[src/rtl/xosera_bus_ctrl.sv]
// Xosera 8-bit register bus sequencer: queues 8/16-bit register requests and plays
// each byte out as SETUP, a CS_WIDTH chip-select strobe and a GAP, returning reads.
module xosera_bus_ctrl #(
   parameter int unsigned CS_WIDTH = 2,
   parameter int unsigned GAP      = 2,
   parameter int unsigned DEPTH    = 4
) (
   input  logic        clk,
   input  logic        reset_i,
   input  logic        req_valid_i,
   output logic        req_ready_o,
   input  logic        req_write_i,
   input  logic        req_word_i,
   input  logic        req_bytesel_i,
   input  logic [3:0]  req_reg_num_i,
   input  logic [15:0] req_data_i,
   output logic        rsp_valid_o,
   output logic [15:0] rsp_data_o,
   output logic        busy_o,
   output logic        bus_cs_n_o,
   output logic        bus_rd_nwr_o,
   output logic [3:0]  bus_reg_num_o,
   output logic        bus_bytesel_o,
   output logic [7:0]  bus_data_o,
   input  logic [7:0]  bus_data_i,
   output logic [1:0]  dbg_state_o
);

   // Request handshake: a request transfers on a clk edge where req_valid_i && req_ready_o.
   // req_ready_o depends only on FIFO fill (never on req_valid_i or a same-cycle pop).
   // The response side has no ready: rsp_valid_o is a one-cycle pulse.

   localparam int unsigned AW   = (DEPTH > 1) ? $clog2(DEPTH) : 1;
   localparam int unsigned MAXC = (CS_WIDTH > GAP) ? CS_WIDTH : GAP;
   localparam int unsigned CW   = (MAXC > 1) ? $clog2(MAXC) : 1;
   localparam logic [AW:0] FULL_CNT = DEPTH[AW:0];

   typedef enum logic [1:0] {
      ST_IDLE   = 2'd0,
      ST_SETUP  = 2'd1,
      ST_STROBE = 2'd2,
      ST_GAP    = 2'd3
   } state_t;

   typedef struct packed {
      logic        write;
      logic        word;
      logic        bytesel;
      logic [3:0]  reg_num;
      logic [15:0] data;
   } entry_t;

   entry_t          mem [DEPTH];
   logic [AW:0]     wr_ptr, rd_ptr, rd_next, count;
   entry_t          req_entry, head, ld_entry;
   logic            push, pop, empty, full, last_byte, more, load, ld_odd, ld_bytesel;
   logic [7:0]      ld_data, rd_hi;
   state_t          state;
   logic [CW-1:0]   cnt;
   logic            odd;

   always_comb begin
      req_entry         = '0;
      req_entry.write   = req_write_i;
      req_entry.word    = req_word_i;
      req_entry.bytesel = req_bytesel_i;
      req_entry.reg_num = req_reg_num_i;
      req_entry.data    = req_data_i;
   end

   assign rd_next     = rd_ptr + 1'b1;
   assign count       = wr_ptr - rd_ptr;
   assign empty       = (count == '0);
   assign full        = (count == FULL_CNT);
   assign push        = req_valid_i && !full;
   assign req_ready_o = !full;
   assign busy_o      = (state != ST_IDLE) || !empty;
   assign dbg_state_o = state;

   // The head entry stays queued for its whole access, so it is the one on the bus.
   assign head      = mem[rd_ptr[AW-1:0]];
   assign last_byte = !head.word || odd;
   assign more      = (count[AW:1] != '0) || push;
   assign pop       = (state == ST_GAP) && (cnt == '0) && last_byte;
   assign load      = ((state == ST_IDLE) && (!empty || push)) ||
                      ((state == ST_GAP) && (cnt == '0) && (!last_byte || more));
   assign ld_odd    = (state == ST_GAP) && !last_byte;

   // Next entry to put on the bus; an empty FIFO bypasses the incoming request.
   always_comb begin
      ld_entry = head;
      if (state == ST_IDLE) begin
         if (empty) ld_entry = req_entry;
      end else if (!ld_odd) begin
         ld_entry = (count[AW:1] != '0) ? mem[rd_next[AW-1:0]] : req_entry;
      end
   end

   assign ld_bytesel = ld_entry.word ? ld_odd : ld_entry.bytesel;
   assign ld_data    = (ld_entry.word && !ld_odd) ? ld_entry.data[15:8] : ld_entry.data[7:0];

   always_ff @(posedge clk or negedge reset_i) begin
      if (!reset_i) begin
         wr_ptr <= '0;
         rd_ptr <= '0;
      end else begin
         if (push) wr_ptr <= wr_ptr + 1'b1;
         if (pop)  rd_ptr <= rd_next;
      end
   end

   always_ff @(posedge clk) begin
      if (push) mem[wr_ptr[AW-1:0]] <= req_entry;
   end

   always_ff @(posedge clk or negedge reset_i) begin
      if (!reset_i) begin
         state         <= ST_IDLE;
         cnt           <= '0;
         odd           <= 1'b0;
         rd_hi         <= 8'h00;
         bus_cs_n_o    <= 1'b1;
         bus_rd_nwr_o  <= 1'b1;
         bus_reg_num_o <= 4'h0;
         bus_bytesel_o <= 1'b0;
         bus_data_o    <= 8'h00;
         rsp_valid_o   <= 1'b0;
         rsp_data_o    <= 16'h0000;
      end else begin
         rsp_valid_o <= 1'b0;
         case (state)
            ST_IDLE: begin
               if (load) state <= ST_SETUP;
            end
            ST_SETUP: begin
               state      <= ST_STROBE;
               bus_cs_n_o <= 1'b0;
               cnt        <= CW'(CS_WIDTH - 1);
            end
            ST_STROBE: begin
               if (cnt == '0) begin
                  state      <= ST_GAP;
                  bus_cs_n_o <= 1'b1;
                  cnt        <= CW'(GAP - 1);
                  if (!head.write) begin
                     if (last_byte) begin
                        rsp_valid_o <= 1'b1;
                        rsp_data_o  <= head.word ? {rd_hi, bus_data_i} : {8'h00, bus_data_i};
                     end else begin
                        rd_hi <= bus_data_i;
                     end
                  end
               end else begin
                  cnt <= cnt - 1'b1;
               end
            end
            ST_GAP: begin
               if (cnt != '0) cnt <= cnt - 1'b1;
               else if (load) state <= ST_SETUP;
               else           state <= ST_IDLE;
            end
            default: state <= ST_IDLE;
         endcase
         if (load) begin
            odd           <= ld_odd;
            bus_rd_nwr_o  <= !ld_entry.write;
            bus_reg_num_o <= ld_entry.reg_num;
            bus_bytesel_o <= ld_bytesel;
            bus_data_o    <= ld_data;
         end
      end
   end

endmodule

[config.mk]
export PLATFORM = ihp-sg13g2
export DESIGN_NAME = xosera_bus_ctrl
export DESIGN_NICKNAME = d
export VERILOG_FILES = /design/src/rtl/xosera_bus_ctrl.sv
export SDC_FILE = /design/constraint.sdc
export NUM_CORES = 1
export LEC_CHECK = 0
export BUFFER_PORTS_ARGS = -buffer_cell sg13g2_buf_2
export CAP_MARGIN = 20
export CELL_PAD_IN_SITES_DETAIL_PLACEMENT = 0
export CELL_PAD_IN_SITES_GLOBAL_PLACEMENT = 2
export CORE_ASPECT_RATIO = 0.75
export CORE_UTILIZATION = 47
export DETAILED_ROUTE_END_ITERATION = 6
export GPL_TIMING_DRIVEN = 0
export PLACE_DENSITY_LB_ADDON = 0.15
export SLEW_MARGIN = 20
export SYNTH_ARGS = -nofsm -noshare
export SYNTH_HDL_FRONTEND = slang
export SYNTH_SLANG_ARGS = --single-unit
[constraint.sdc]
create_clock -name clk -period 4.81 [get_ports clk]
set_clock_uncertainty 0.1 [all_clocks]
set_input_delay 0.481 -clock clk [delete_from_list [all_inputs] [get_ports clk]]
set_output_delay 0.481 -clock clk [all_outputs]
set_load 0.01 [all_outputs]
==> impl_metrics.yaml, run 1 <==
detailed_routing:
  wl_metal3_mm: 13.7
  viasPerCell: 6.25
  drcViolationCount: 0
  vias: 5216
  ant_nets: 0
  route.metal4.wl_um: 357
  drtIter0Drc: 328
  finalWirelength_mm: 28.4
  drt-pass1-iter-count: 4
  post_drt_wl_per_cell_um: 34.0
  wl_metal2_mm: 14.4
clock_network:
  cts.clk_slew.worst_paths_ns: 0.03
  postCtsSetupRepairBufs: 0
  cts_tree: "done"
  cts_buffer_depth: 3
  clock-sinks: 142
  cts_buffers: 49
  ctsResizeCount: 0
  cts-root-buf: "buf_8"
  ctsHoldBuffers: 0
  clk_latency_ns: 0.37
  cts_htree_levels: 5
logic_synthesis:
  synth-seq-cells: 142
  ys_seq_area_share_pct: 52.5
  syn_avg_cell_area_sq_um: 23.3
  synth_area_leaders: "dfrbpq_1 (52%), mux2_1 (17%), mux4_1 (11%), o21ai_1 (3.3%), a221oi_1 (2.1%)"
  yosysTopAreaCell: "dfrbpq_1"
  synth_area_sq_um: 13300
  syn_inst: 568
  synth_top_area_share_pct: 52.5
  ys.flop_type: "dfrbpq_1"
  yosys_warnings: 1
  ys_types: 33
global_route:
  gr-total-overflow: 0
  grt_max_degree: 17
  grt_pass1_wl_mm: 43.4
  grt.busiest_layer: "Metal2"
  metal2_usage_pct: 21.0
  grtUsagemetal4_pct: 0.259
  grt_pass1_vias: 5734
  use_metal3_pct: 16.2
  grtUsageTotal_pct: 9.28
  antenna_found_initial: 0
layout:
  syn_to_final_growth_pct: 24.0
  drive_gt1_share_pct: 17.2
  antenna_cells: 0
  num-nets-final: 857
  n_fill_cell: 1423
floorplanning:
  nWellTaps: 0
  die-area_sq_um: 41300
  rows: 38
  die_w_um: 229
  ios: 70
  coreArea_sq_um: 27800
  dieHeight_um: 180
  initial_utilization_pct: 47.7
worst_hold_path:
  min-delay-path-class: "flip-flop to flip-flop"
  min_from: "rd_hi[2]"
  hold-path-endpoint: "rsp_data_o[10]"
  holdPathStages: 2
critical_path:
  crit_arrival_ns: 2.79
  worstSetupPathType: "flip-flop to flip-flop"
  cp-end-kind: "flip-flop"
  reg2reg_to: "bus_data_o[7]"
  cp-start-kind: "flip-flop"
  r2r-start: "rd_ptr[1]"
  crit_fanout: 8
  r2r_slack_ns: 2.14
  required_ns: 4.93
  rr_worst_depth: 12
timing:
  finalCritPeriodShare_pct: 55.6
  tightest_slew_ns: 0.469
  post-route-min-period_ns: 2.67
  rsz0062_at_grt: "no"
  slew_headroom_pct: 81.3
  max_freq_mhz: 374
  setup_violations: 0
  tns_ns: 0
  hold_violations: 0
  slew_viol_final: 0
  drv_fanout: 1
placed_design:
  dp_hpwl_mm: 21.8
  portBuffers: 69
  routabilityCongestion: 0.471
status:
  status: "finished, violations left"
  violations: "fanout limit"
flow_run:
  maxCapViolations: 0
[metal layers]
layer	share of wire [%]	up-vias
Metal3	48	68
Metal1	-	2682
Metal4	1.3	0
Metal2	51	2466
Metal5	0	-
[cell usage in the layout (no fill, tap or decap), types with 18 or more instances in the layout]
cell	synthesis	layout
o21ai_1	48	48
buf_16	2	18
buf_2	14	83
buf_1	23	67
dfrbpq_1	142	142
tiehi	1	92
buf_8	2	35
nand2_1	20	20
or2_1	19	19
inv_1	20	34
mux4_1	38	38
mux2_1	127	127
a221oi_1	19	19
[synthesized netlist by cell type (3+ instances only)]
library cell and number:
a21o_1 9, a21oi_1 6, a221oi_1 19, a22oi_1 4
and2_1 4, buf_1 23, buf_2 14, buf_4 3
dfrbpq_1 142, inv_1 20, mux2_1 127, mux4_1 38
nand2_1 20, nand2b_1 4, nand3_1 17, nand4_1 4
nor2_1 8, nor2b_1 12, o21ai_1 48, or2_1 19
xnor2_1 8
[state kept, by name, indices dropped and copies added (netlist names), 2 cells and up]
| register | cells |
|---|---|
| bus_reg_num_o | 4 |
| bus_data_o | 8 |
| rd_hi | 8 |
| rsp_data_o | 16 |
| dbg_state_o | 2 |
| mem | 92 |
| wr_ptr | 3 |
| rd_ptr | 3 |
[per-stage QoR]
stage / util (%) / setup slack (ns) / instances / hold WS [ns] / instance area, sq um
finish: 59.2 / 2.14 / 835 / 0.180 / 16400
CTS: 59.2 / 2.16 / 835 / 0.175 / 16400
detailed placement: 53.5 / 2.19 / 772 / 0.176 / 14900
floorplan: - / 3.09 / 659 / 0.167 / 13900
global placement: 52.3 / 2.51 / 728 / 0.173 / 14500
global route: 59.2 / 1.98 / 835 / 0.178 / 16400
[cell type report]
cell class              instances  area (sq um)  share of cell area, %
inverters                      22           123                  0.750
multi-input cells             359          5690                   34.6
clock buffers                  49          1500                   9.15
plain buffers                  44           475                   2.89
tie cells                      92           668                   4.06
clock inverters                14          76.2                  0.464
repair buffers                113           945                   5.75
flip-flops and latches        142          6960                   42.3
[worst max-delay path, cell delays in order, from the launching register on]
cell      delay (ns)
dfrbpq_1        0.20
buf_4           0.12
buf_1           0.27
mux4_1          0.34
and4_1          0.11
buf_2           0.09
a21oi_1         0.37
buf_1           0.20
buf_1           0.20
or2_1           0.13
o21ai_1         0.12
mux2_1          0.16
a221oi_1        0.12
[worst max path at each step]
stage | start | endpoint | slack [ns] | cells past startpoint
floorplan | wr_ptr[1] | bus_data_o[2] | 3.09 | 12
global placement | rd_ptr[1] | bus_data_o[7] | 2.51 | 10
detailed placement | rd_ptr[1] | bus_data_o[7] | 2.19 | 12
CTS | rd_ptr[1] | bus_data_o[7] | 2.16 | 12
global route | rd_ptr[1] | bus_data_o[2] | 1.98 | 15
finish | rd_ptr[1] | bus_data_o[7] | 2.14 | 12
[logic make-up (layout without fill, tap and decap cells)]
logic type / after synthesis / count (layout) / share of synthesized area (%)
other cells: 1 / 92 / 0.0548
flops: 142 / 142 / 52.5
compound gates: 86 / 86 / 6.97
mux: 165 / 165 / 28.3
simple gates: 99 / 99 / 6.68
buf+inv: 66 / 242 / 4.52
xor+xnor: 9 / 9 / 0.986
Power of run 1 is not shown: default switching activity piles up to over one toggle a cycle in this logic, so the estimate is an artifact.
==> inputs of run 2 (changes only) <==
--- a/config.mk
+++ b/config.mk
@@ -5,12 +5,13 @@
 export SDC_FILE = /design/constraint.sdc
 export NUM_CORES = 1
 export LEC_CHECK = 0
+export ABC_AREA = 1
 export BUFFER_PORTS_ARGS = -buffer_cell sg13g2_buf_2
 export CAP_MARGIN = 20
 export CELL_PAD_IN_SITES_DETAIL_PLACEMENT = 0
 export CELL_PAD_IN_SITES_GLOBAL_PLACEMENT = 2
 export CORE_ASPECT_RATIO = 0.75
-export CORE_UTILIZATION = 47
+export CORE_UTILIZATION = 39
 export DETAILED_ROUTE_END_ITERATION = 6
 export GPL_TIMING_DRIVEN = 0
 export PLACE_DENSITY_LB_ADDON = 0.15
==> constraint.sdc (replaced) <==
create_clock -name clk -period 2.8 [get_ports clk]
set_clock_uncertainty 0.1 [all_clocks]
set_input_delay 0.28 -clock clk [delete_from_list [all_inputs] [get_ports clk]]
set_output_delay 0.28 -clock clk [all_outputs]
set_load 0.01 [all_outputs]
==> impl_metrics.yaml, run 2 <==
clock_network:
  cts_htree_levels: 5
  cts_buffers: 49
  postCtsSetupRepairBufs: 0
  cts-root-buf: "buf_8"
  cts_buffer_depth: 3
  cts_tree: "done"
  cts.clk_slew.worst_paths_ns: 0.03
  clk_latency_ns: 0.39
  clock-sinks: 142
placed_design:
  dp_hpwl_mm: 26.1
  portBuffers: 69
  placed_area_sq_um: 14800
  routabilityCongestion: 0.478
critical_path:
  r2r-start: "rd_ptr[0]"
  r2r_slack_ns: 0.27
  worstSetupPathType: "flip-flop to flip-flop"
  cp-end-kind: "flip-flop"
  required_ns: 2.96
  cp_cell_sequence: "buf_8 > nor2_2 > buf_8 > buf_1 > inv_1 > o21ai_1 > nor2_2 > nor2_2 > nand2_2 > nand2_1 > buf_2 > buf_2 > buf_8 > buf_1 > nand2_1 > nand2_1 > nand3_1 > nor2b_1 > nand2_1 > nand2_1"
  cpMostUsedCell: "nand2_1"
  slowest_delay_ns: 0.22
  cp-startpoint: "rd_ptr[0]"
  crit_arrival_ns: 2.69
  crit_path_top_delay_cell: "buf_1"
  crit_fanout: 8
  cp-start-kind: "flip-flop"
layout:
  fin_area_sq_um: 16500
  drive_gt1_share_pct: 16.6
  final_cell_mix: "nand2_1 (152), dfrbpq_1 (142), tiehi (92)"
  layout_commonest_cell: "nand2_1"
  largest_reg_flops: 92
  num-nets-final: 1164
  antenna_cells: 0
  syn_to_final_growth_pct: 26.6
  utilization_pct: 50.7
flow_run:
  maxCapViolations: 0
timing:
  slew_viol_final: 0
  tightest_slew_ns: 0.504
  post-route-min-period_ns: 2.53
  slew_headroom_pct: 79.9
  tns_ns: 0
  rsz0062_at_grt: "no"
  hold_violations: 0
  max_freq_mhz: 396
  finalCritPeriodShare_pct: 90.3
  setup_violations: 0
  drv_fanout: 1
logic_synthesis:
  synth-seq-cells: 142
  synth_area_leaders: "dfrbpq_1 (53%), nand2_1 (8.4%), a22oi_1 (7.6%), o21ai_1 (5.6%), a21oi_1 (4.4%)"
  ys.flop_type: "dfrbpq_1"
  syn_avg_cell_area_sq_um: 15.4
  yosys_warnings: 1
  syn_inst: 846
  synth_top_area_share_pct: 53.2
  yosys-top-cells-count: "nand2_1 (152), dfrbpq_1 (142), a22oi_1 (91)"
  synth_area_sq_um: 13100
  yosysTopAreaCell: "dfrbpq_1"
  ys_seq_area_share_pct: 53.2
  ys_types: 28
  yosysMostFrequentCell: "nand2_1"
detailed_routing:
  drcViolationCount: 0
  vias: 6737
  drtIter0Drc: 372
  ant_nets: 0
  post_drt_wl_per_cell_um: 30.3
  viasPerCell: 5.90
  drt-pass1-iter-count: 4
  finalWirelength_mm: 34.6
floorplanning:
  ios: 70
  die-area_sq_um: 47700
  coreArea_sq_um: 32700
  dieHeight_um: 194
  rows: 41
  initial_utilization_pct: 40.0
  die_w_um: 246
  nWellTaps: 0
global_route:
  antenna_found_initial: 0
  grt_pass1_wl_mm: 50.5
  gr-total-overflow: 0
  grt_max_degree: 17
  grtUsageTotal_pct: 9.57
  grt_pass1_vias: 6941
status:
  status: "finished, violations left"
  violations: "fanout limit"
worst_hold_path:
  min-delay-path-class: "input pin to flip-flop"
  min_from: "req_data_i[2]"
-- run 2: cell families (layout without fill, tap and decap cells) --
family,count (synthesis),after routing,share of synthesized area (%)
xor+xnor,7,7,0.778
simple gates,338,338,21.0
compound gates,238,238,17.8
other cells,1,92,0.0556
buf+inv,120,325,7.08
flops,142,142,53.2
-- run 2: final timing paths --
kind | endpoint | cells after the start
setup reg to reg | bus_data_o[1] | 20
hold reg to reg | rd_ptr[2] | 1
max in group asynchronous | rsp_data_o[11] | 4
setup / recovery | bus_data_o[1] | 20
hold / removal | mem[2][2] | 3
min in group asynchronous | bus_data_o[7] | 2
-- run 2: worst max-delay path: cells and delay by family (launching register included) --
| kind | cells | cell delay (ns) |
|---|---|---|
| simple gates | 11 | 0.93 |
| compound gates | 1 | 0.12 |
| buf+inv | 8 | 1.08 |
| flops | 1 | 0.18 |
-- run 2: final cells by class --
type / instances / area [sq um]
Fill cell: 1924 / 16100
Sequential cell: 142 / 6960
Tie cell: 92 / 668
Timing Repair Buffer: 142 / 1240
Inverter: 68 / 414
Clock buffer: 49 / 1500
Multi-Input combinational cell: 583 / 5180
Clock inverter: 14 / 76.2
Buffer: 52 / 512
-- run 2: repair_timing --
item | 4_1_cts | 5_1_grt
hold endpoints to repair | 8 | 3
hold buffers | 6 | 3
gates resized for setup | 0 | 2
endpoints found under the setup margin | 0 | 7
-- run 2: layer usage --
| layer | routed length, um | global-route usage [%] | up-vias | part of all wire, % |
|---|---|---|---|---|
| Metal4 | 902 | 0.161 | 10 | 2.6 |
| Metal5 | 57 | 0 | - | 0.16 |
| Metal2 | 16000 | 20.5 | 3101 | 46 |
| Metal1 | - | - | 3478 | - |
| Metal3 | 17600 | 17.8 | 148 | 51 |
-- run 2: per-stage QoR --
step | hold WS (ns) | cells | setup slack [ns]
after CTS | 0.00746 | 1139 | 0.229
after global routing | 0.00408 | 1142 | 0.0860
final | 0.0437 | 1142 | 0.273
after detailed placement | 0.179 | 1070 | 0.249
after global placement | 0.176 | 1006 | 0.723
after floorplan | 0.166 | 937 | 1.28
Power of run 2 is left out for the same reason.
==> inputs of run 3 (changes only) <==
--- a/config.mk
+++ b/config.mk
@@ -5,13 +5,14 @@
 export SDC_FILE = /design/constraint.sdc
 export NUM_CORES = 1
 export LEC_CHECK = 0
-export ABC_AREA = 1
+export ABC_AREA = 0
 export BUFFER_PORTS_ARGS = -buffer_cell sg13g2_buf_2
 export CAP_MARGIN = 20
 export CELL_PAD_IN_SITES_DETAIL_PLACEMENT = 0
 export CELL_PAD_IN_SITES_GLOBAL_PLACEMENT = 2
 export CORE_ASPECT_RATIO = 0.75
-export CORE_UTILIZATION = 39
+export CORE_MARGIN = 20
+export CORE_UTILIZATION = 44
 export DETAILED_ROUTE_END_ITERATION = 6
 export GPL_TIMING_DRIVEN = 0
 export PLACE_DENSITY_LB_ADDON = 0.15
==> impl_metrics.yaml, run 3 (synthesis gave the netlist of run 1 again) <==
status:
  status: "finished, violations left"
  violations: "fanout limit"
timing:
  tightest_slew_ns: 0.557
  hold_violations: 0
  drv_fanout: 1
  whs_ns: 0.0165
  slew_headroom_pct: 77.8
  post-route-min-period_ns: 2.58
  max_freq_mhz: 388
  setup_violations: 0
  finalCritPeriodShare_pct: 92.0
  rsz0062_at_grt: "no"
  slew_viol_final: 0
  tns_ns: 0
layout:
  final_cell_mix: "dfrbpq_1 (142), mux2_1 (127), tiehi (92)"
  finalNonFillerCells: 843
  syn_to_final_growth_pct: 25.1
  drive_gt1_share_pct: 17.2
  num-nets-final: 865
  largest_reg_flops: 92
  utilization_pct: 56.2
  layout_commonest_cell: "dfrbpq_1"
  n_fill_cell: 1522
  antenna_cells: 0
critical_path:
  cp-end-kind: "flip-flop"
  r2r-start: "rd_ptr[1]"
  worstSetupPathType: "flip-flop to flip-flop"
  cp_cell_sequence: "buf_4 > buf_2 > nor2b_1 > nand3_1 > and3_1 > buf_4 > a221oi_1 > buf_4 > buf_1 > nand2_2 > buf_8 > buf_16 > buf_1 > mux2_1 > a221oi_1"
  crit_path_top_delay_cell: "dfrbpq_1"
  cp-start-kind: "flip-flop"
  critPathBufInv: 8
  rr_worst_depth: 15
  slowest_delay_ns: 0.21
  reg2reg_to: "bus_data_o[2]"
  crit_family: "buffers and inverters"
  crit_fanout: 8
  r2r_slack_ns: 0.22
  cpMostUsedCell: "buf_4"
  required_ns: 2.93
  crit_arrival_ns: 2.70
  cp-startpoint: "rd_ptr[1]"
floorplanning:
  die-area_sq_um: 45800
  nWellTaps: 0
  dieHeight_um: 190
  rows: 39
  initial_utilization_pct: 44.9
  coreArea_sq_um: 29500
  ios: 70
  die_w_um: 240
global_route:
  gr-total-overflow: 0
  antenna_found_initial: 0
  grt_pass1_wl_mm: 43.9
  grt_max_degree: 17
  grt_pass1_vias: 5702
  grtUsageTotal_pct: 8.56
clock_network:
  clk_latency_ns: 0.37
  cts_buffers: 49
  cts.clk_slew.worst_paths_ns: 0.03
  cts_buffer_depth: 3
  clock-sinks: 142
  cts-root-buf: "buf_8"
  cts_htree_levels: 5
  cts_tree: "done"
placed_design:
  dp_hpwl_mm: 22.3
  dp.cells: 771
  portBuffers: 69
  routabilityCongestion: 0.504
worst_hold_path:
  holdPathStages: 2
  hold-path-endpoint: "mem[0][22]"
  min-delay-path-class: "input pin to flip-flop"
  min_from: "req_write_i"
detailed_routing:
  drt-pass1-iter-count: 4
  drcViolationCount: 0
  viasPerCell: 6.38
  drtIter0Drc: 233
  vias: 5375
  finalWirelength_mm: 29.3
  ant_nets: 0
  post_drt_wl_per_cell_um: 34.7
flow_run:
  maxCapViolations: 0
[run 3: cell types whose count changed in the layout (fill, tap and decap cells not counted), moves of 14 or more]
cell / before / now
nand3_1: 53 / 17
a21oi_1: 64 / 6
or2_1: 0 / 19
nand2_1: 152 / 20
a22oi_1: 91 / 4
and2_1: 18 / 4
buf_1: 87 / 65
nor2_1: 62 / 8
inv_1: 72 / 34
a221oi_1: 0 / 19
o21ai_1: 81 / 48
nand2_2: 23 / 1
mux2_1: 0 / 127
mux4_1: 0 / 38
[run 3: worst max-delay path by stage]
stage | to | slack (ns) | cells past startpoint
3_5_place_dp | bus_data_o[2] | 0.14 | 15
5_1_grt | bus_data_o[2] | 0.07 | 15
3_3_place_gp | bus_data_o[7] | 0.52 | 10
4_1_cts | bus_data_o[2] | 0.15 | 15
2_1_floorplan | bus_data_o[2] | 1.08 | 12
6_report | bus_data_o[2] | 0.22 | 15
[run 3: layout make-up]
class                   instances  area (sq um)  share of cell area (%)
plain buffers                  44           475                    2.87
flip-flops and latches        142          6960                    42.0
multi-input cells             359          5690                    34.3
repair buffers                121          1090                    6.55
clock buffers                  49          1500                    9.07
inverters                      22           123                   0.744
tie cells                      92           668                    4.03
clock inverters                14          76.2                   0.460
[run 3: per-layer routing]
layer | up-vias | part of all wire, % | track usage (%) | routed length [um]
Metal1 | 2708 | - | - | -
Metal2 | 2551 | 49 | 19.5 | 14300
Metal3 | 110 | 49 | 15.1 | 14400
Metal4 | 6 | 1.8 | 0.182 | 531
Metal5 | - | 0.21 | 0 | 60
[run 3: timing repair]
| item | 4_1_cts | 5_1_grt |
|---|---|---|
| setup buffers | 0 | 0 |
| hold buffers | 8 | 1 |
| gates resized for setup | 0 | 1 |
| hold endpoints to repair | 13 | 1 |
| setup endpoints to repair | 0 | 2 |
[run 3: metrics by stage]
step / area [sq um] / worst slack [ns]
final: 16600 / 0.223
after global routing: 16600 / 0.0693
after CTS: 16600 / 0.152
after detailed placement: 14900 / 0.143
after global placement: 14500 / 0.519
after floorplan: 13900 / 1.08
Power of run 3 is left out for the same reason.
